The PDK used here is ASAP7 with modified .lib files: the timing, capacitance and power values were changed, while the .lef, .gds and wire RC files are unchanged. All results below are for the modified .lib, and differ from what the original PDK gives.

===== config.mk =====
export PLATFORM = asap7
export DESIGN_NAME = example_sweep_ctrl
export DESIGN_NICKNAME = d
export VERILOG_FILES = /design/src/rtl/example_sweep_ctrl_pkg.sv /design/src/rtl/sweep_settle_cnt.sv /design/src/rtl/example_sweep_ctrl.sv
export SDC_FILE = /design/constraint.sdc
export NUM_CORES = 1
export LEC_CHECK = 0
export BC_NLDM_LIB_FILES = /design/modified/asap7sc7p5t_AO_RVT_FF_nldm_211120.lib /design/modified/asap7sc7p5t_INVBUF_RVT_FF_nldm_220122.lib /design/modified/asap7sc7p5t_OA_RVT_FF_nldm_211120.lib /design/modified/asap7sc7p5t_SIMPLE_RVT_FF_nldm_211120.lib /design/modified/asap7sc7p5t_SEQ_RVT_FF_nldm_220123.lib
export BUFFER_PORTS_ARGS = -buffer_cell BUFx2_ASAP7_75t_R
export CORE_AREA = 2 2 18 18.2
export CORNER = BC
export CTS_BUF_LIST = BUFx4_ASAP7_75t_R BUFx8_ASAP7_75t_R BUFx16f_ASAP7_75t_R
export DETAILED_ROUTE_END_ITERATION = 12
export DIE_AREA = 0 0 20 20.2
export PLACE_DENSITY = 0.82
export SETUP_SLACK_MARGIN = 15.0
export SLEW_MARGIN = 5
export SYNTH_ARGS = -nofsm -noshare
export SYNTH_HDL_FRONTEND = slang
export SYNTH_SLANG_ARGS = --single-unit

===== constraint.sdc =====
# times in ps, capacitances in fF
create_clock -name clk -period 1510 [get_ports clk]
set_clock_uncertainty 15 [all_clocks]
set_input_delay 75.5 -clock clk [delete_from_list [all_inputs] [get_ports clk]]
set_output_delay 75.5 -clock clk [all_outputs]
set_load 5 [all_outputs]

===== src/rtl/example_sweep_ctrl_pkg.sv =====
// rtl/example_sweep_ctrl_pkg.sv - shared types and constants for the example sweep controller
package example_sweep_ctrl_pkg;

  typedef enum logic [2:0] {
    S_IDLE   = 3'd0,
    S_LOAD   = 3'd1,
    S_SETTLE = 3'd2,
    S_SAMPLE = 3'd3,
    S_DONE   = 3'd4
  } sweep_state_t;

  localparam int N_IN = 6;
  localparam int NVEC = 64;
  localparam logic [N_IN-1:0] LAST_VEC = 6'd63;

endpackage


===== src/rtl/sweep_settle_cnt.sv =====
// rtl/sweep_settle_cnt.sv - 4-bit settle counter with clear/enable and terminal flag
module sweep_settle_cnt #(
  parameter int unsigned SETTLE_CYC = 2
) (
  input  logic clk,
  input  logic rst_n,
  input  logic clr,
  input  logic en,
  output logic last
);

  // last flags the final settle cycle so the FSM leaves SETTLE on that edge
  localparam logic [3:0] LAST_CNT = (SETTLE_CYC == 0) ? 4'd0 : 4'(SETTLE_CYC - 1);

  logic [3:0] cnt;

  always_ff @(posedge clk) begin
    if (!rst_n) begin
      cnt <= '0;
    end else if (clr) begin
      cnt <= '0;
    end else if (en) begin
      cnt <= cnt + 4'd1;
    end
  end

  assign last = (cnt == LAST_CNT);

endmodule


===== src/rtl/example_sweep_ctrl.sv =====
// rtl/example_sweep_ctrl.sv - drives all 64 input vectors into `example` and checks Y against a golden table
module example_sweep_ctrl
  import example_sweep_ctrl_pkg::*;
#(
  parameter int unsigned SETTLE_CYC = 2
) (
  input  logic            clk,
  input  logic            rst_n,
  input  logic            start,
  input  logic            abort,
  input  logic [NVEC-1:0] expected,
  input  logic            y_in,
  output logic [N_IN-1:0] drv,
  output logic            busy,
  output logic            done,
  output logic            pass,
  output logic [6:0]      err_cnt,
  output logic [N_IN-1:0] first_fail,
  output logic            first_fail_vld,
  output logic [NVEC-1:0] truth
);

  localparam bit SKIP_SETTLE = (SETTLE_CYC == 0);

  sweep_state_t    state;
  logic [N_IN-1:0] vec;
  logic [NVEC-1:0] exp_l;
  logic            settle_last;
  logic            go;

  sweep_settle_cnt #(.SETTLE_CYC(SETTLE_CYC)) u_settle (
    .clk   (clk),
    .rst_n (rst_n),
    .clr   (state == S_LOAD),
    .en    (state == S_SETTLE),
    .last  (settle_last)
  );

  // A new sweep may only begin from rest; start while mid-sweep is dropped
  assign go = start && ((state == S_IDLE) || (state == S_DONE));

  always_ff @(posedge clk) begin
    if (!rst_n) begin
      state          <= S_IDLE;
      vec            <= '0;
      exp_l          <= '0;
      drv            <= '0;
      busy           <= 1'b0;
      done           <= 1'b0;
      pass           <= 1'b0;
      err_cnt        <= '0;
      first_fail     <= '0;
      first_fail_vld <= 1'b0;
      truth          <= '0;
    end else if (abort && (state != S_IDLE)) begin
      // partial truth/err_cnt/first_fail are kept for post-mortem inspection
      state <= S_IDLE;
      drv   <= '0;
      busy  <= 1'b0;
      done  <= 1'b0;
      pass  <= 1'b0;
    end else begin
      case (state)
        S_IDLE: begin
          drv  <= '0;
          busy <= 1'b0;
        end
        S_LOAD: begin
          drv   <= vec;
          busy  <= 1'b1;
          state <= SKIP_SETTLE ? S_SAMPLE : S_SETTLE;
        end
        S_SETTLE: begin
          if (settle_last) begin
            state <= S_SAMPLE;
          end
        end
        S_SAMPLE: begin
          truth[vec] <= y_in;
          if (y_in != exp_l[vec]) begin
            err_cnt <= err_cnt + 7'd1;
            if (!first_fail_vld) begin
              first_fail     <= vec;
              first_fail_vld <= 1'b1;
            end
          end
          if (vec == LAST_VEC) begin
            state <= S_DONE;
          end else begin
            vec   <= vec + 6'd1;
            state <= S_LOAD;
          end
        end
        S_DONE: begin
          busy <= 1'b0;
          done <= 1'b1;
          pass <= (err_cnt == 7'd0);
        end
        default: state <= S_IDLE;
      endcase

      if (go) begin
        state          <= S_LOAD;
        vec            <= '0;
        exp_l          <= expected;
        truth          <= '0;
        err_cnt        <= '0;
        first_fail     <= '0;
        first_fail_vld <= 1'b0;
        done           <= 1'b0;
        pass           <= 1'b0;
      end
    end
  end

endmodule


===== asap7_excerpts/config.mk =====
# From asap7/config.mk (excerpt)
# The design's config.mk overrides what is set with ?=.
export DONT_USE_CELLS          = *x1p*_ASAP7* *xp*_ASAP7*
export DONT_USE_CELLS          += SDF* ICG*
export IO_PLACER_H             ?= M4
export IO_PLACER_V             ?= M5
export MIN_ROUTING_LAYER       ?= M2
export MIN_CLK_ROUTING_LAYER   ?= M4
export MAX_ROUTING_LAYER       ?= M7

===== asap7_excerpts/tech.lef =====
# From asap7/lef/asap7_tech_1x_201209.lef (excerpt)
LAYER M2
  TYPE ROUTING ;
  DIRECTION HORIZONTAL ;
  WIDTH 0.018 ;
  PITCH 0.045 0.036 ;
END M2
LAYER M3
  TYPE ROUTING ;
  DIRECTION VERTICAL ;
  PITCH 0.036 ;
  WIDTH 0.018 ;
END M3
LAYER M4
  TYPE ROUTING ;
  DIRECTION HORIZONTAL ;
  PITCH 0.048 ;
  WIDTH 0.024 ;
END M4
LAYER M5
  TYPE ROUTING ;
  DIRECTION VERTICAL ;
  PITCH 0.048 ;
  WIDTH 0.024 ;
END M5
LAYER M6
  TYPE ROUTING ;
  DIRECTION HORIZONTAL ;
  PITCH 0.064 ;
  WIDTH 0.032 ;
END M6
LAYER M7
  TYPE ROUTING ;
  DIRECTION VERTICAL ;
  PITCH 0.064 ;
  WIDTH 0.032 ;
  TYPE ROUTING ;
  DIRECTION VERTICAL ;
END M7
# From asap7/lef/asap7sc7p5t_28_R_1x_220121a.lef (excerpt)
SITE asap7sc7p5t
  CLASS CORE ;
  SIZE 0.054 BY 0.270 ;
END asap7sc7p5t

===== asap7_excerpts/setRC.tcl =====
# From asap7/setRC.tcl (excerpt)
# kohm/um and fF/um, for estimates until the routed wires are extracted.
set_layer_rc -layer M2 -resistance 4.62311E-02 -capacitance 1.84542E-01
set_layer_rc -layer M3 -resistance 3.63251E-02 -capacitance 1.53955E-01
set_layer_rc -layer M4 -resistance 2.03083E-02 -capacitance 1.89434E-01
set_layer_rc -layer M5 -resistance 1.93005E-02 -capacitance 1.71593E-01
set_layer_rc -layer M6 -resistance 1.18619E-02 -capacitance 1.76146E-01
set_layer_rc -layer M7 -resistance 1.25311E-02 -capacitance 1.47030E-01
set_wire_rc -signal -resistance 3.23151E-02 -capacitance 1.73323E-01
set_wire_rc -clock -resistance 5.13971E-02 -capacitance 1.44549E-01

===== asap7_excerpts/modified/cells.lib =====
/* Modified .lib (not the original ASAP7 values) */
/* An excerpt, not the whole library; the values are the modified ones that the flow read. It holds,
   for a selection of cell families, the type with the most total area after synthesis of the first
   run. It also covers part of the worst setup path after layout of the first run. Delay tables are
   given for some arcs of that path, cut to the rows and columns near its slews and loads. Where
   several tables fit an arc's edges, the slowest sets its delay; tables that set no delay on this
   path are left out. The other tables are samples, cut to their first index points. Units and
   nominal conditions, the same in each file, are given once. Everything else is left out. */
/* /design/modified/asap7sc7p5t_AO_RVT_FF_nldm_211120.lib (modified) */
library (asap7sc7p5t_AO_RVT_FF_nldm_211120) {
  delay_model : table_lookup;
  capacitive_load_unit (1,ff);
  leakage_power_unit : "1pW";
  time_unit : "1ps";
  voltage_unit : "1V";
  nom_voltage : 0.77;
  lu_table_template (delay_template_7x7_x1) {
    variable_1 : input_net_transition;
    variable_2 : total_output_net_capacitance;
  }
  cell (AO21x1_ASAP7_75t_R) {
    area : 0.08748;
    leakage_power () {
      value : 177.973;
    }
    pin (Y) {
      direction : output;
      function : "(A1 * A2) + (B)";
      max_capacitance : 46.08;
      timing () {
        related_pin : "A1";
        timing_sense : positive_unate;
        timing_type : combinational;
        cell_rise (delay_template_7x7_x1) {
          index_1 ("5, 10, 20");
          index_2 ("0.72, 1.44, 2.88");
          values ( \
            "20.3041, 24.0497, 30.7588", \
            "21.7498, 25.5016, 32.2017", \
            "24.1435, 27.9639, 34.7353" \
          );
        }
      }
    }
    pin (A1) {
      direction : input;
      capacitance : 0.73781;
      rise_capacitance : 0.73781;
      fall_capacitance : 0.7278;
    }
    pin (A2) {
      direction : input;
      capacitance : 0.754666;
      rise_capacitance : 0.754666;
      fall_capacitance : 0.754461;
    }
    pin (B) {
      direction : input;
      capacitance : 0.755011;
      rise_capacitance : 0.745913;
      fall_capacitance : 0.755011;
    }
  }
}
/* /design/modified/asap7sc7p5t_INVBUF_RVT_FF_nldm_220122.lib (modified) */
library (asap7sc7p5t_INVBUF_RVT_FF_nldm_211120) {
  lu_table_template (delay_template_7x7_x1) {
    variable_1 : input_net_transition;
    variable_2 : total_output_net_capacitance;
  }
  cell (BUFx2_ASAP7_75t_R) {
    area : 0.0729;
    leakage_power () {
      value : 211.358;
    }
    pin (Y) {
      direction : output;
      function : "A";
      max_capacitance : 92.16;
    }
    pin (A) {
      direction : input;
      capacitance : 0.657828;
      rise_capacitance : 0.657828;
      fall_capacitance : 0.657445;
    }
  }
  cell (BUFx3_ASAP7_75t_R) {
    area : 0.08748;
    pin (Y) {
      direction : output;
      function : "A";
      max_capacitance : 92.16;
      timing () {
        related_pin : "A";
        timing_sense : positive_unate;
        timing_type : combinational;
        cell_fall (delay_template_7x7_x1) {
          index_1 ("80, 160, 320");
          index_2 ("46.08, 92.16");
          values ( \
            "119.507, 184.916", \
            "137.098, 202.61", \
            "163.498, 229.041" \
          );
        }
      }
    }
    pin (A) {
      direction : input;
      capacitance : 0.790605;
      rise_capacitance : 0.790437;
      fall_capacitance : 0.790605;
    }
  }
  cell (BUFx6f_ASAP7_75t_R) {
    area : 0.1458;
    pin (Y) {
      direction : output;
      function : "A";
      max_capacitance : 184.32;
      timing () {
        related_pin : "A";
        timing_sense : positive_unate;
        timing_type : combinational;
        cell_fall (delay_template_7x7_x1) {
          index_1 ("20, 40, 80, 160");
          index_2 ("92.16, 184.32");
          values ( \
            "97.7844, 164.707", \
            "106.552, 173.359", \
            "119.088, 185.851", \
            "136.186, 202.954" \
          );
        }
      }
    }
    pin (A) {
      direction : input;
      capacitance : 1.5198;
      rise_capacitance : 1.5198;
      fall_capacitance : 1.51577;
    }
  }
  cell (INVx1_ASAP7_75t_R) {
    area : 0.04374;
    leakage_power () {
      value : 40.4441;
    }
    pin (Y) {
      direction : output;
      function : "!A";
      max_capacitance : 46.08;
      timing () {
        related_pin : "A";
        timing_sense : negative_unate;
        timing_type : combinational;
        cell_fall (delay_template_7x7_x1) {
          index_1 ("160, 320");
          index_2 ("2.88, 5.76");
          values ( \
            "53.3534, 79.768", \
            "66.5538, 102.631" \
          );
        }
      }
    }
    pin (A) {
      direction : input;
      capacitance : 0.840971;
      rise_capacitance : 0.840924;
      fall_capacitance : 0.840971;
    }
  }
}
/* /design/modified/asap7sc7p5t_OA_RVT_FF_nldm_211120.lib (modified) */
library (asap7sc7p5t_OA_RVT_FF_nldm_211120) {
  lu_table_template (delay_template_7x7_x1) {
    variable_1 : input_net_transition;
    variable_2 : total_output_net_capacitance;
  }
  power_lut_template (power_template_7x7_x1) {
    variable_1 : input_transition_time;
    variable_2 : total_output_net_capacitance;
  }
  cell (OA211x2_ASAP7_75t_R) {
    area : 0.11664;
    leakage_power () {
      value : 168.101;
    }
    pin (Y) {
      direction : output;
      function : "(A1 * B * C) + (A2 * B * C)";
      max_capacitance : 92.16;
      timing () {
        related_pin : "B";
        timing_sense : positive_unate;
        timing_type : combinational;
        when : "(A1 * !A2 * C)";
        cell_rise (delay_template_7x7_x1) {
          index_1 ("40, 80, 160");
          index_2 ("1.44, 2.88, 5.76");
          values ( \
            "35.2191, 39.0731, 45.5074", \
            "41.4602, 45.4429, 51.9519", \
            "48.3585, 52.6294, 59.3542" \
          );
        }
      }
      internal_power () {
        related_pin : "C";
        when : "(!A1 * A2 * B)";
        rise_power (power_template_7x7_x1) {
          index_1 ("5, 10");
          index_2 ("1.44, 2.88");
          values ( \
            "0.198334, 0.203519", \
            "0.196495, 0.201504" \
          );
        }
      }
    }
    pin (A1) {
      direction : input;
      capacitance : 0.773867;
      rise_capacitance : 0.767394;
      fall_capacitance : 0.773867;
    }
    pin (A2) {
      direction : input;
      capacitance : 0.815699;
      rise_capacitance : 0.815196;
      fall_capacitance : 0.815699;
    }
    pin (B) {
      direction : input;
      capacitance : 0.624934;
      rise_capacitance : 0.624934;
      fall_capacitance : 0.615316;
    }
    pin (C) {
      direction : input;
      capacitance : 0.639583;
      rise_capacitance : 0.639583;
      fall_capacitance : 0.627973;
    }
  }
}
/* /design/modified/asap7sc7p5t_SIMPLE_RVT_FF_nldm_211120.lib (modified) */
library (asap7sc7p5t_SIMPLE_RVT_FF_nldm_250407) {
  lu_table_template (delay_template_7x7) {
    variable_1 : input_net_transition;
    variable_2 : total_output_net_capacitance;
  }
  power_lut_template (power_template_7x7) {
    variable_1 : input_transition_time;
    variable_2 : total_output_net_capacitance;
  }
  cell (AND2x2_ASAP7_75t_R) {
    area : 0.08748;
    cell_leakage_power : 173.64;
    leakage_power () {
      value : 173.64;
    }
    pin (Y) {
      direction : output;
      function : "(A * B)";
      max_capacitance : 92.16;
      timing () {
        related_pin : "A";
        timing_sense : positive_unate;
        timing_type : combinational;
        cell_rise (delay_template_7x7) {
          index_1 ("5, 10");
          index_2 ("1.44, 2.88");
          values ( \
            "20.0839, 23.5229", \
            "21.4245, 24.8602" \
          );
        }
      }
    }
    pin (A) {
      direction : input;
      capacitance : 0.571182;
      rise_capacitance : 0.571182;
      fall_capacitance : 0.559778;
    }
    pin (B) {
      direction : input;
      capacitance : 0.582781;
      rise_capacitance : 0.5819;
      fall_capacitance : 0.582781;
    }
  }
  cell (NAND2x1_ASAP7_75t_R) {
    area : 0.08748;
    cell_leakage_power : 155.539;
    leakage_power () {
      value : 155.539;
    }
    pin (Y) {
      direction : output;
      function : "(!A) + (!B)";
      max_capacitance : 46.08;
      internal_power () {
        related_pin : "B";
        rise_power (power_template_7x7) {
          index_1 ("5, 10, 20");
          index_2 ("0.72, 1.44");
          values ( \
            "0.282301, 0.308647", \
            "0.257475, 0.280333", \
            "0.248699, 0.262373" \
          );
        }
      }
    }
    pin (A) {
      direction : input;
      capacitance : 1.52136;
      rise_capacitance : 1.52136;
      fall_capacitance : 1.47389;
    }
    pin (B) {
      direction : input;
      capacitance : 1.52358;
      rise_capacitance : 1.52131;
      fall_capacitance : 1.52358;
    }
  }
  cell (NAND2x2_ASAP7_75t_R) {
    area : 0.1458;
    pin (Y) {
      direction : output;
      function : "(!A) + (!B)";
      max_capacitance : 92.16;
      timing () {
        related_pin : "B";
        timing_sense : negative_unate;
        timing_type : combinational;
        cell_fall (delay_template_7x7) {
          index_1 ("160, 320");
          index_2 ("5.76, 11.52, 23.04");
          values ( \
            "35.4727, 54.7092, 83.9434", \
            "40.5662, 65.8537, 105.162" \
          );
        }
      }
    }
    pin (A) {
      direction : input;
      capacitance : 2.95972;
      rise_capacitance : 2.95972;
      fall_capacitance : 2.87103;
    }
    pin (B) {
      direction : input;
      capacitance : 3.13268;
      rise_capacitance : 3.12731;
      fall_capacitance : 3.13268;
    }
  }
  cell (NOR2x1_ASAP7_75t_R) {
    area : 0.08748;
    cell_leakage_power : 87.6172;
    leakage_power () {
      value : 87.6172;
    }
    pin (Y) {
      direction : output;
      function : "(!A * !B)";
      max_capacitance : 46.08;
      timing () {
        related_pin : "A";
        timing_sense : negative_unate;
        timing_type : combinational;
        cell_rise (delay_template_7x7) {
          index_1 ("5, 10");
          index_2 ("0.72, 1.44");
          values ( \
            "13.7289, 17.5512", \
            "16.1949, 20.1392" \
          );
        }
      }
    }
    pin (A) {
      direction : input;
      capacitance : 1.32912;
      rise_capacitance : 1.28436;
      fall_capacitance : 1.32912;
    }
    pin (B) {
      direction : input;
      capacitance : 1.34711;
      rise_capacitance : 1.34711;
      fall_capacitance : 1.34472;
    }
  }
  cell (OR3x1_ASAP7_75t_R) {
    area : 0.08748;
    cell_leakage_power : 99.0171;
    leakage_power () {
      value : 99.0171;
    }
    pin (Y) {
      direction : output;
      function : "(A) + (B) + (C)";
      max_capacitance : 46.08;
      timing () {
        related_pin : "A";
        timing_sense : positive_unate;
        timing_type : combinational;
        cell_rise (delay_template_7x7) {
          index_1 ("5, 10, 20");
          index_2 ("0.72, 1.44");
          values ( \
            "17.0753, 20.633", \
            "19.4807, 23.0429", \
            "22.7663, 26.3798" \
          );
        }
      }
    }
    pin (A) {
      direction : input;
      capacitance : 0.725601;
      rise_capacitance : 0.725601;
      fall_capacitance : 0.724238;
    }
    pin (B) {
      direction : input;
      capacitance : 0.680638;
      rise_capacitance : 0.667621;
      fall_capacitance : 0.680638;
    }
    pin (C) {
      direction : input;
      capacitance : 0.717357;
      rise_capacitance : 0.702811;
      fall_capacitance : 0.717357;
    }
  }
  cell (XOR2x2_ASAP7_75t_R) {
    area : 0.16038;
    cell_leakage_power : 290.205;
    leakage_power () {
      value : 290.205;
    }
    pin (Y) {
      direction : output;
      function : "(A * !B) + (!A * B)";
      max_capacitance : 92.16;
      timing () {
        related_pin : "A";
        timing_sense : non_unate;
        timing_type : combinational;
        cell_rise (delay_template_7x7) {
          index_1 ("5, 10, 20");
          index_2 ("1.44, 2.88, 5.76");
          values ( \
            "33.3287, 37.0587, 43.4084", \
            "35.4458, 39.1818, 45.5302", \
            "39.1277, 42.8668, 49.2192" \
          );
        }
      }
    }
    pin (A) {
      direction : input;
      capacitance : 1.47382;
      rise_capacitance : 1.3597;
      fall_capacitance : 1.47382;
    }
    pin (B) {
      direction : input;
      capacitance : 1.60098;
      rise_capacitance : 1.60098;
      fall_capacitance : 1.5913;
    }
  }
}
/* /design/modified/asap7sc7p5t_SEQ_RVT_FF_nldm_220123.lib (modified) */
library (asap7sc7p5t_SEQ_RVT_FF_nldm_220123) {
  lu_table_template (delay_template_7x7) {
    variable_1 : input_net_transition;
    variable_2 : total_output_net_capacitance;
  }
  power_lut_template (passive_power_template_7x1) {
    variable_1 : input_transition_time;
  }
  cell (DFFHQNx1_ASAP7_75t_R) {
    area : 0.2916;
    leakage_power () {
      value : 367.703;
    }
    pin (QN) {
      direction : output;
      function : "IQN";
      max_capacitance : 46.08;
      timing () {
        related_pin : "CLK";
        timing_sense : non_unate;
        timing_type : rising_edge;
        cell_rise (delay_template_7x7) {
          index_1 ("10, 20, 40, 80");
          index_2 ("11.52, 23.04");
          values ( \
            "101.696, 146.376", \
            "105.466, 150.161", \
            "110.918, 155.619", \
            "117.998, 162.716" \
          );
        }
      }
    }
    pin (CLK) {
      direction : input;
      capacitance : 0.709934;
      rise_capacitance : 0.703731;
      fall_capacitance : 0.709934;
      internal_power () {
        when : "(!D * !QN)";
        fall_power (passive_power_template_7x1) {
          index_1 ("5, 10, 20");
          values ( \
            "0.532855, 0.528554, 0.524725" \
          );
        }
      }
    }
    pin (D) {
      direction : input;
      capacitance : 0.845036;
      rise_capacitance : 0.845036;
      fall_capacitance : 0.842188;
    }
    ff (IQN,IQNN) {
      clocked_on : "CLK";
      next_state : "!D";
    }
  }
}

# results with the modified .lib
== Word level (Yosys, flattened, before mapping) ==
Cells that the tools add are included.
Storage, ports and cells
  output and inout bits: 87
  register bits: 164
  logic and storage cells: 81
  input bits: 69
Cells by class
  equality and inequality tests: 12
  $lt $le $gt $ge: 2
  bitwise operators: 3
  reduce and logical (&&, ||, !) cells: 22
  mux-type cells: 26
  $add $sub $neg: 3
Operators by type and width (count)
  $mux W64: 2
  $bwmux W64: 1
  $mux W6: 7
  $mux W7: 3
  $pmux W3 S4: 1
  $pmux W6 S2: 1
  $reduce_and A2 Y1: 4
  $reduce_bool A2 Y1: 4
  $add A7 B1 Y7 const B: 1
  $logic_not A7 Y1: 1
  $lt A6 B7 Y1 const B: 1
  $add A6 B1 Y6 const B: 1
  $bmux W1 S6: 1
  $demux W1 S6: 1
  $eq A3 B2 Y1 const B: 2
  $eq A6 B6 Y1 const B: 1
  $ge A6 B1 Y1 const B: 1
  $mux W1: 6
  $mux W3: 2
  $reduce_and A3 Y1: 2
  $reduce_or A2 Y1: 3
  $add A4 B1 Y4 const B: 1
  $eq A4 B1 Y1 const B: 1
  $ne A2 B1 Y1 const B: 2
  other kinds (13): 18

== Depth between registers and ports, before layout ==
Gate-level depths: netlist of the first run.
  depth after elaboration: 7
  depth in mapped cells: 13
  gate-level depth less buffers: 9

== Modules after synthesis ==
From an unflattened synthesis of the first run, not the netlist that was laid out.
Second synthesis, totals
  cells, all modules: 1053
  area, all modules: 128.625 um^2
Modules (own cells, without submodules)
  example_sweep_ctrl: cells each 1029, instances 1, area each 125.490 um^2
  sweep_settle_cnt: cells each 24, instances 1, area each 3.135 um^2

== Worst setup path after synthesis of the first run ==
OpenSTA, ideal clock, no wires.
  path kind: flip-flop to flip-flop
  start point: reg vec[0]
  end point: reg first_fail[2]
  period minus slack after synthesis: 545.5 ps
  stages on the path, launching flop included: 12
  path slack: 964.5 ps
  data required time: 1477.9 ps
  buffers on the path: 3
  arrival: 513.4 ps
  cells stage by stage: DFFHQNx1 BUFx6f BUFx4f OR4x1 AND4x1 AOI21x1 NOR3x2 AND5x2 OR4x1 OR3x1 BUFx6f OAI22x1
Between the ends
  longest elaborated chain between the ends: 5
RTL lines
  from (decl): line example_sweep_ctrl.sv:26  | logic [N_IN-1:0] vec;
  from (signal assigned): line example_sweep_ctrl.sv:90  | vec <= vec + 6'd1;
  $bmux W1 S6: line example_sweep_ctrl.sv:80  | if (y_in != exp_l[vec]) begin
  $mux W1 (not written as such): line example_sweep_ctrl.sv:80
  $ne A1 B1 Y1: line example_sweep_ctrl.sv:80
  $reduce_bool A2 Y1 (no line)
  $reduce_and A4 Y1 (no line)
  to (signal assigned): line example_sweep_ctrl.sv:83  | first_fail <= vec;
  to (decl): line example_sweep_ctrl.sv:18  | output logic [N_IN-1:0] first_fail,
No other way between the ends. The select of a mux whose other input is x is not followed.
A chain may end at the register's enable or synchronous reset.

== Worst setup path in the final report of the first run ==
  start point: reg state[0]
  end point: reg exp_l[11]
Between the ends
  longest elaborated chain between the ends: 4
RTL lines
  from (decl): line example_sweep_ctrl.sv:25  | sweep_state_t state;
  from (signal assigned): line example_sweep_ctrl.sv:71  | state <= SKIP_SETTLE ? S_SAMPLE : S_SETTLE;
  $eq A3 B3 Y1 (tied with other cells): line example_sweep_ctrl.sv:40  | assign go = start && ((state == S_IDLE) || (state == S_DONE));
  $logic_or A1 B1 Y1 / $logic_and A1 B1 Y1 (equally long branches): line example_sweep_ctrl.sv:40, example_sweep_ctrl.sv:55
  $logic_and A1 B1 Y1 / $not A1 Y1 (equally long branches)
  $reduce_and A2 Y1 (no line) (*)
  to (signal assigned): line example_sweep_ctrl.sv:105  | exp_l <= expected;
  to (decl): line example_sweep_ctrl.sv:27  | logic [NVEC-1:0] exp_l;
Mark *: on every way between the ends. The rest lies on a longest branch, timed or not.

== Cells and area after synthesis of the first run, for the excerpt's cell types ==
Cells by type
  DFFHQNx1: count 164, area of all instances 47.822 um^2
  NAND2x1: count 129, area of all instances 11.285 um^2
  OA211x2: count 80, area of all instances 9.331 um^2
  AO21x1: count 86, area of all instances 7.523 um^2
  AND2x2: count 73, area of all instances 6.386 um^2
  BUFx2: count 85, area of all instances 6.196 um^2
  INVx1: count 114, area of all instances 4.986 um^2
  OR3x1: count 35, area of all instances 3.062 um^2
  NOR2x1: count 23, area of all instances 2.012 um^2
  BUFx6f: count 7, area of all instances 1.021 um^2
  BUFx3: count 9, area of all instances 0.787 um^2
  XOR2x2: count 2, area of all instances 0.321 um^2
  NAND2x2: count 1, area of all instances 0.146 um^2
  other types (25): count 210, area of all instances 24.319 um^2
  all cells: count 1018, area of all instances 125.198 um^2

== Slew, load and delay along the final worst setup path of the first run ==
Extracted parasitics: loads include the wires, and delays are computed at the effective capacitance, not at the whole load.
Launch
  path kind: flip-flop to flip-flop
  launch clock arrival: 163.9 ps
Arcs
  DFFHQNx1: pins CLK -> QN, transitions rise -> rise, input wire delay 0.0 ps, input transition 27.5 ps, fanout 19, load 18.46 fF, arc delay 134.0 ps
  INVx1: pins A -> Y, transitions rise -> fall, input wire delay 1.2 ps, input transition 175.2 ps, fanout 4, load 4.43 fF, arc delay 69.2 ps
  OAI21x1: pins A1 -> Y, transitions fall -> rise, input wire delay 0.1 ps, input transition 99.4 ps, fanout 14, load 17.70 fF, arc delay 105.8 ps
  NAND2x2: pins B -> Y, transitions rise -> fall, input wire delay 0.6 ps, input transition 164.3 ps, fanout 7, load 8.14 fF, arc delay 43.3 ps
  BUFx6f: pins A -> Y, transitions fall -> fall, input wire delay 0.5 ps, input transition 68.4 ps, fanout 81, load 101.14 fF, arc delay 76.3 ps
  BUFx3: pins A -> Y, transitions fall -> fall, input wire delay 69.1 ps, input transition 273.7 ps, fanout 42, load 52.16 fF, arc delay 161.9 ps
  NAND2x1: pins B -> Y, transitions fall -> rise, input wire delay 1.2 ps, input transition 179.2 ps, fanout 1, load 1.25 fF, arc delay 43.2 ps
  OA211x2: pins B -> Y, transitions rise -> rise, input wire delay 0.2 ps, input transition 48.0 ps, fanout 1, load 0.70 fF, arc delay 34.5 ps
  BUFx2: pins A -> Y, transitions rise -> rise, input wire delay 0.1 ps, input transition 17.0 ps, fanout 1, load 1.18 fF, arc delay 29.2 ps
At the end point
  arrival: 934.3 ps
  data required time: 1641.5 ps
  path slack: 707.2 ps

# results with the modified .lib
==> metrics.md, run 1 <==
| Metric | Value |
|---|---|
| Routed WL | `3360 µm` |
| Pleak | `218 nW` |
| Outcome | `finished clean` |
| Worst-Skew Late Latency | `167 ps` |
| Grt peak-use layer | `M2` |
| Max frequency | `1250 MHz` |
| N_diodes | `0` |
| PD cells | `2930 nW/µm²` |
| Worst-Margin Slew | `299 ps` |
| Sequential cell area | `47.9 µm²` |
| Congestion Overflow GR | `0` |
| Sum of negative setup slack | `0 ps` |
| GP Congestion | `0.571` |
| Core Region | `254 µm²` |
| Worst min path class | `in2reg` |
| Detail Route Antenna Nets | `0` |
| VDD IR max | `1360 µV` |
| Die ar. | `404 µm²` |
| Sequential share of the synthesized area | `38.2%` |
| GR Util M2 | `20.9%` |
| Input/output buffers | `155` |
| Pin count of the biggest net entering global routing | `84` |
| CTS tree | `built` |
| GRT M4 Usage | `3.03%` |
| RSZ-0062 raised after global routing | `false` |
| Vias | `11013` |
| Synth-to-Final Area Change | `26.8%` |
| Detailed placement HPWL | `2050 µm` |
| M3 global-route usage | `20.7%` |
| Worst EP required | `1642 ps` |
| Rows | `59` |
| Pins Over Slew Limit | `0` |
| CTS max path bufs | `2` |
| Worst slew margin | `6.55%` |
| Reg clk slew, reported paths | `28 ps` |
| Syn_nets | `1087` |
| Synthesized area | `125 µm²` |
| Worst-path cell chain | `INVx1, OAI21x1, NAND2x2, BUFx6f, BUFx3, NAND2x1, OA211x2, BUFx2` |
| Chip Height | `20.2 µm` |
| CTS Buf Count | `17` |
| Fillers | `1179` |
| Setup ws final | `707 ps` |
| Sink Count | `164` |
| Worst setup SP type | `flop` |
| Total Power | `0.465 mW` |
| Yosys top cell area share | `38.2%` |
| Yosys top cell by area | `DFFHQNx1` |
| Syn Area/Cell | `0.123 µm²` |
| Synthesized instance count | `1018` |
| I/O pin count | `156` |
| Max-Cap Viols | `0` |
| Hold slack | `0.578 ps` |
| CP Class | `reg2reg` |
| Final Cycle Share | `53.2%` |
| Final net count | `1417` |
| Crit path largest cell delay | `162 ps` |
| Number of gates resized after CTS | `0` |
| Warnings, synthesis | `1` |
| DRC | `0` |
| Leading cell type in the layout, fill and taps excluded | `BUFx2` |
| Synth unique cells | `38` |
| Commonest non-fill, non-tap cells in the layout | `BUFx2, DFFHQNx1, NAND2x1` |
| Fin cells | `1479` |
| #FFs+latches synth | `164` |
| Total GRT Usage | `9.76%` |
| Synth Flop Type | `DFFHQNx1` |
| Fraction of layout cells with a size suffix above 1 | `48.3%` |
| Post-DR vias/cell | `7.45` |
| Min cycle time layout | `803 ps` |
| Wire per inst | `2.27 µm` |
| Global-route wire length before repair | `5200 µm` |
| Max FO, Critical Path | `81` |
| Async SR Flop Fraction | `0%` |
| H-tree depth | `4` |
| Final setup vio count | `0` |
| Final Hold Fails | `0` |
| DIE WIDTH | `20 µm` |
| CP Capture Type | `flop` |
| DRT iter0 DRCs | `356` |
| Crit path arrival time | `934 ps` |
| Vias in the first global route | `9969` |
| Placed insts | `1194` |
| Area of the multi-input gates | `64.3 µm²` |
| Starting Density | `49.3%` |
| Detailed Routing Iterations Pass 1 | `4` |
| Place WS | `782 ps` |
| Clk root buf | `BUFx4` |
| Critical-path top delay cell | `BUFx3` |
| Synth top area cells | `DFFHQNx1, NAND2x1, OA211x2, AO21x1, AO32x1` |
logic make-up (layout without fill, tap and decap cells):
| family | after synthesis | after routing | share of synthesized area (%) |
|---|---|---|---|
| buffers and inverters | 220 | 563 | 10.7 |
| AND/OR/NAND/NOR | 336 | 336 | 24.6 |
| flip-flops | 164 | 164 | 38.2 |
| XOR/XNOR | 3 | 3 | 0.384 |
| AO/OA/AOI/OAI | 295 | 295 | 26.2 |
what timing repair did:
item / in CTS / in global routing
hold buffers: 246 / 7
hold endpoints to repair: 73 / 7
setup buffers: 0 / 0
setup endpoints to repair: 0 / 0
critical path: cells and delay by family (launching register included):
family | cells | cell delay [ps]
compound gates | 2 | 140
flops | 1 | 134
buf+inv | 4 | 337
simple gates | 2 | 87
routing by layer:
metal  vias up  routed length [µm]
M1        4182                   -
M2        5849                1130
M3         868                1700
M4         114                 404
M5           0                 120
M6           0                   0
M7           -                   0
path summary, 6_finish.rpt:
check,start,end,slack (ps),cells past startpoint
worst max-delay path,state[0]$_SDFFE_PP0P_,exp_l[11]$_SDFFE_PN0P_,707,8
worst min-delay path,expected[54],exp_l[54]$_SDFFE_PN0P_,0.6,5
worst min register to register,first_fail[1]$_SDFFE_PN0P_,first_fail[1]$_SDFFE_PN0P_,45,1
worst max register to register,state[0]$_SDFFE_PP0P_,exp_l[11]$_SDFFE_PN0P_,707,8
state kept, by name, indices dropped and copies added (netlist names):
name and flops:
vec 6, busy 1, u_settle.cnt 4, err_cnt 7, drv 6, truth 64
first_fail 6, pass 1, state 3, exp_l 64, first_fail_vld 1, done 1
power by group:
group,internal (mW),total [mW],switching [mW]
logic,0.0579,0.127,0.0688
clock network,0.0924,0.193,0.100
registers,0.131,0.145,0.0143
metrics by stage:
step	area, µm²	util (%)
final	159	62.5
after CTS	158	62.3
after floorplan	125	-
after global routing	159	62.5
after detailed placement	133	52.3
after global placement	133	52.3
cell usage after synthesis (2+ instances only):
master / number
OA33x2: 3
OA21x2: 25
OR4x1: 21
OA211x2: 80
NOR2x1: 23
INVx1: 114
AND3x1: 25
OAI21x1: 10
OR2x2: 6
AO31x2: 3
AND2x2: 73
AND4x1: 16
NAND2x1: 129
AND5x1: 2
AO221x1: 2
AO21x1: 86
INVx2: 2
OR3x1: 35
BUFx3: 9
XOR2x2: 2
AOI211x1: 4
OA31x2: 2
AOI21x1: 9
OAI22x1: 9
DFFHQNx1: 164
BUFx2: 85
AO32x1: 61
NOR3x2: 2
BUFx6f: 7
layout make-up:
cell class,instances,share of cell area (%)
multi-input cells,634,40.5
flip-flops and latches,164,30.2
repair buffers,413,19.1
inverters,118,3.32
clock buffers,17,3.30
well taps,118,2.17
clock inverters,15,1.41
No activity file was read; power rests on OpenSTA's default activity.
==> inputs of run 2 (changes only) <==
--- a/config.mk
+++ b/config.mk
@@ -5,14 +5,15 @@
 export SDC_FILE = /design/constraint.sdc
 export NUM_CORES = 1
 export LEC_CHECK = 0
+export ABC_AREA = 1
 export BC_NLDM_LIB_FILES = /design/modified/asap7sc7p5t_AO_RVT_FF_nldm_211120.lib /design/modified/asap7sc7p5t_INVBUF_RVT_FF_nldm_220122.lib /design/modified/asap7sc7p5t_OA_RVT_FF_nldm_211120.lib /design/modified/asap7sc7p5t_SIMPLE_RVT_FF_nldm_211120.lib /design/modified/asap7sc7p5t_SEQ_RVT_FF_nldm_220123.lib
 export BUFFER_PORTS_ARGS = -buffer_cell BUFx2_ASAP7_75t_R
-export CORE_AREA = 2 2 18 18.2
+export CORE_AREA = 2 2 18.5 18.7
 export CORNER = BC
 export CTS_BUF_LIST = BUFx4_ASAP7_75t_R BUFx8_ASAP7_75t_R BUFx16f_ASAP7_75t_R
 export DETAILED_ROUTE_END_ITERATION = 12
-export DIE_AREA = 0 0 20 20.2
-export PLACE_DENSITY = 0.82
+export DIE_AREA = 0 0 20.5 20.7
+export PLACE_DENSITY = 0.85
 export SETUP_SLACK_MARGIN = 15.0
 export SLEW_MARGIN = 5
 export SYNTH_ARGS = -nofsm -noshare
==> constraint.sdc (replaced) <==
# times in ps, capacitances in fF
create_clock -name clk -period 700 [get_ports clk]
set_clock_uncertainty 15 [all_clocks]
set_input_delay 35 -clock clk [delete_from_list [all_inputs] [get_ports clk]]
set_output_delay 35 -clock clk [all_outputs]
set_load 5 [all_outputs]
# results with the modified .lib
==> metrics.md, run 2 <==
| Metric | Value |
|---|---|
| R2R Path Start | `vec[0]$_SDFFE_PN0P_` |
| Detailed Routing Iterations Pass 1 | `4` |
| Vias in the first global route | `10336` |
| Reg clk slew, reported paths | `28 ps` |
| Worst-path cell chain | `BUFx3, NAND2x1, NAND3x1, NAND2x1, OAI21x1, AND2x2, AND2x2, NAND3x2, AND3x1, NAND2x1, NAND2x1, AND2x2` |
| Reg2reg end | `err_cnt[0]$_SDFFE_PN0P_` |
| Warnings, synthesis | `1` |
| Crit path arrival time | `717 ps` |
| Global-route wire length before repair | `5330 µm` |
| Detail Route Antenna Nets | `0` |
| Reg2Reg Setup Slack | `119 ps` |
| DRC | `0` |
| Total GRT Usage | `9.63%` |
| Chip Height | `20.7 µm` |
| Most frequent cells after synthesis | `NAND2x1, DFFHQNx1, OA21x2` |
| Final Hold Fails | `0` |
| Leading cell type in the layout, fill and taps excluded | `BUFx2` |
| Pin count of the biggest net entering global routing | `72` |
| Fraction of layout cells with a size suffix above 1 | `55.8%` |
| Hold Crit Start | `expected[30]` |
| Worst Hold Depth | `7` |
| Commonest non-fill, non-tap cells in the layout | `BUFx2, NAND2x1, DFFHQNx1` |
| Syn Area/Cell | `0.123 µm²` |
| DIE WIDTH | `20.5 µm` |
| DRT iter0 DRCs | `197` |
| Setup ws final | `119 ps` |
| Post-DR vias/cell | `6.82` |
| Sum of negative setup slack | `0 ps` |
| Worst path bufs/invs | `1` |
| Yosys top cell by area | `DFFHQNx1` |
| H-tree depth | `4` |
| Worst EP required | `836 ps` |
| Sequential share of the synthesized area | `35.7%` |
| RSZ-0062 raised after global routing | `false` |
| Synth top area cells | `DFFHQNx1, NAND2x1, OA21x2, AND2x2, OA211x2` |
| Worst min path class | `in2reg` |
| Max FO, Critical Path | `38` |
| Min cycle time layout | `581 ps` |
| Syn_nets | `1157` |
| Vias | `11281` |
| Synth Flop Type | `DFFHQNx1` |
| Cells on worst reg2reg path | `12` |
| Worst slew margin | `15.8%` |
| Worst setup SP type | `flop` |
| Input/output buffers | `155` |
| Crit path largest cell delay | `102 ps` |
| Final setup vio count | `0` |
| Place WS | `132 ps` |
| CTS max path bufs | `2` |
| Most numerous cell in the Yosys netlist | `NAND2x1` |
| Clk root buf | `BUFx4` |
| Sink Count | `164` |
| Post-Layout Inst Area | `174 µm²` |
| CP Class | `reg2reg` |
| Synthesized instance count | `1088` |
| Final core utilization | `64.3%` |
| Worst-Skew Late Latency | `168 ps` |
| Final net count | `1588` |
| Outcome | `finished clean` |
| #FFs+latches synth | `164` |
| Most Frequent Cell on Critical Path | `NAND2x1` |
| CTS Buf Count | `17` |
| CP Capture Type | `flop` |
| Synth-to-Final Area Change | `29.8%` |
| Wire per inst | `2.17 µm` |
| Routed WL | `3580 µm` |
| Min-Delay Endpoint | `exp_l[30]$_SDFFE_PN0P_` |
| CTS tree | `built` |
| Cell family with the largest share of critical-path delay | `simple AND/OR/NAND/NOR gates` |
| Detailed placement HPWL | `2100 µm` |
| Pins Over Slew Limit | `0` |
| Pleak | `255 nW` |
| Hold slack | `10.6 ps` |
| Worst-Margin Slew | `269 ps` |
| Final Cycle Share | `82.9%` |
| PD cells | `5710 nW/µm²` |
| Top Registers | `exp_l (64), truth (64), err_cnt (7)` |
| Core Region | `270 µm²` |
| Synth unique cells | `32` |
| Number of gates resized after CTS | `0` |
| Yosys top cell area share | `35.7%` |
| Placed standard-cell area | `142 µm²` |
| Max frequency | `1720 MHz` |
| Congestion Overflow GR | `0` |
| Synthesized area | `134 µm²` |
| N_diodes | `0` |
| Async SR Flop Fraction | `0%` |
| Critical-path top delay cell | `BUFx3` |
| Max-Cap Viols | `0` |
| GP Congestion | `0.544` |
| I/O pin count | `156` |
| Rows | `61` |
| VDD IR max | `4090 µV` |
| Die ar. | `424 µm²` |
| Starting Density | `49.5%` |
run 2: tightest hold or removal path, delay by kind of cell:
| kind | cells | cell delay, ps |
|---|---|---|
| AO/OA/AOI/OAI | 1 | 29 |
| buffers and inverters | 6 | 145 |
run 2: cell type report:
cell class	instances	area, µm²
clock buffers	22	6.62
clock inverters	9	0.816
fillers	1207	96.6
inverters	113	5.06
multi-input cells	725	73.1
flip-flops and latches	164	47.8
well taps	122	3.56
repair buffers	498	36.8
run 2: per-stage QoR:
| step | std cells | power (mW) |
|---|---|---|
| finish | 1653 | 0.991 |
| global route | 1653 | 1.01 |
| detailed placement | 1289 | 0.510 |
| floorplan | 1088 | 0.486 |
| global placement | 1289 | 0.508 |
| CTS | 1585 | 0.974 |
run 2: timing repair:
action | in CTS | in global routing
endpoints found under the hold margin | 103 | 34
hold buffers | 265 | 68
setup endpoints to repair | 0 | 0
setup buffers | 0 | 0
run 2: how the worst max path moves through the flow:
stage | slack (ps) | start | cells past startpoint | endpoint
3_3_place_gp | 138 | vec[0]$_SDFFE_PN0P_ | 12 | err_cnt[0]$_SDFFE_PN0P_
6_report | 119 | vec[0]$_SDFFE_PN0P_ | 12 | err_cnt[0]$_SDFFE_PN0P_
2_1_floorplan | 231 | vec[0]$_SDFFE_PN0P_ | 15 | err_cnt[0]$_SDFFE_PN0P_
4_1_cts | 129 | vec[0]$_SDFFE_PN0P_ | 12 | err_cnt[0]$_SDFFE_PN0P_
3_5_place_dp | 132 | vec[0]$_SDFFE_PN0P_ | 12 | err_cnt[0]$_SDFFE_PN0P_
5_1_grt | 100 | vec[0]$_SDFFE_PN0P_ | 12 | err_cnt[0]$_SDFFE_PN0P_
run 2: power breakdown:
part	leakage, nW	switching, mW	internal, mW
registers	65.4	0.0244	0.274
logic	172	0.144	0.108
clock network	17.0	0.208	0.233
total	255	0.376	0.615
run 2: logic make-up after synthesis:
group                     after synthesis  synth area share (%)
AOI/OAI and AO/OA                     251                  20.6
xor gates and xnor gates                3                 0.359
buffers and inverters                 199                  9.79
DFF                                   164                  35.7
and+or+nand+nor                       471                  33.5
run 2: layer usage:
layer	share of wire [%]	vias up	wire [µm]	GRT usage, %
M7	0	-	0	0
M6	0	0	0	0
M5	3.7	0	133	2.12
M4	10	127	370	3.02
M3	52	743	1870	21.2
M2	34	6024	1210	20.0
M1	-	4387	-	-
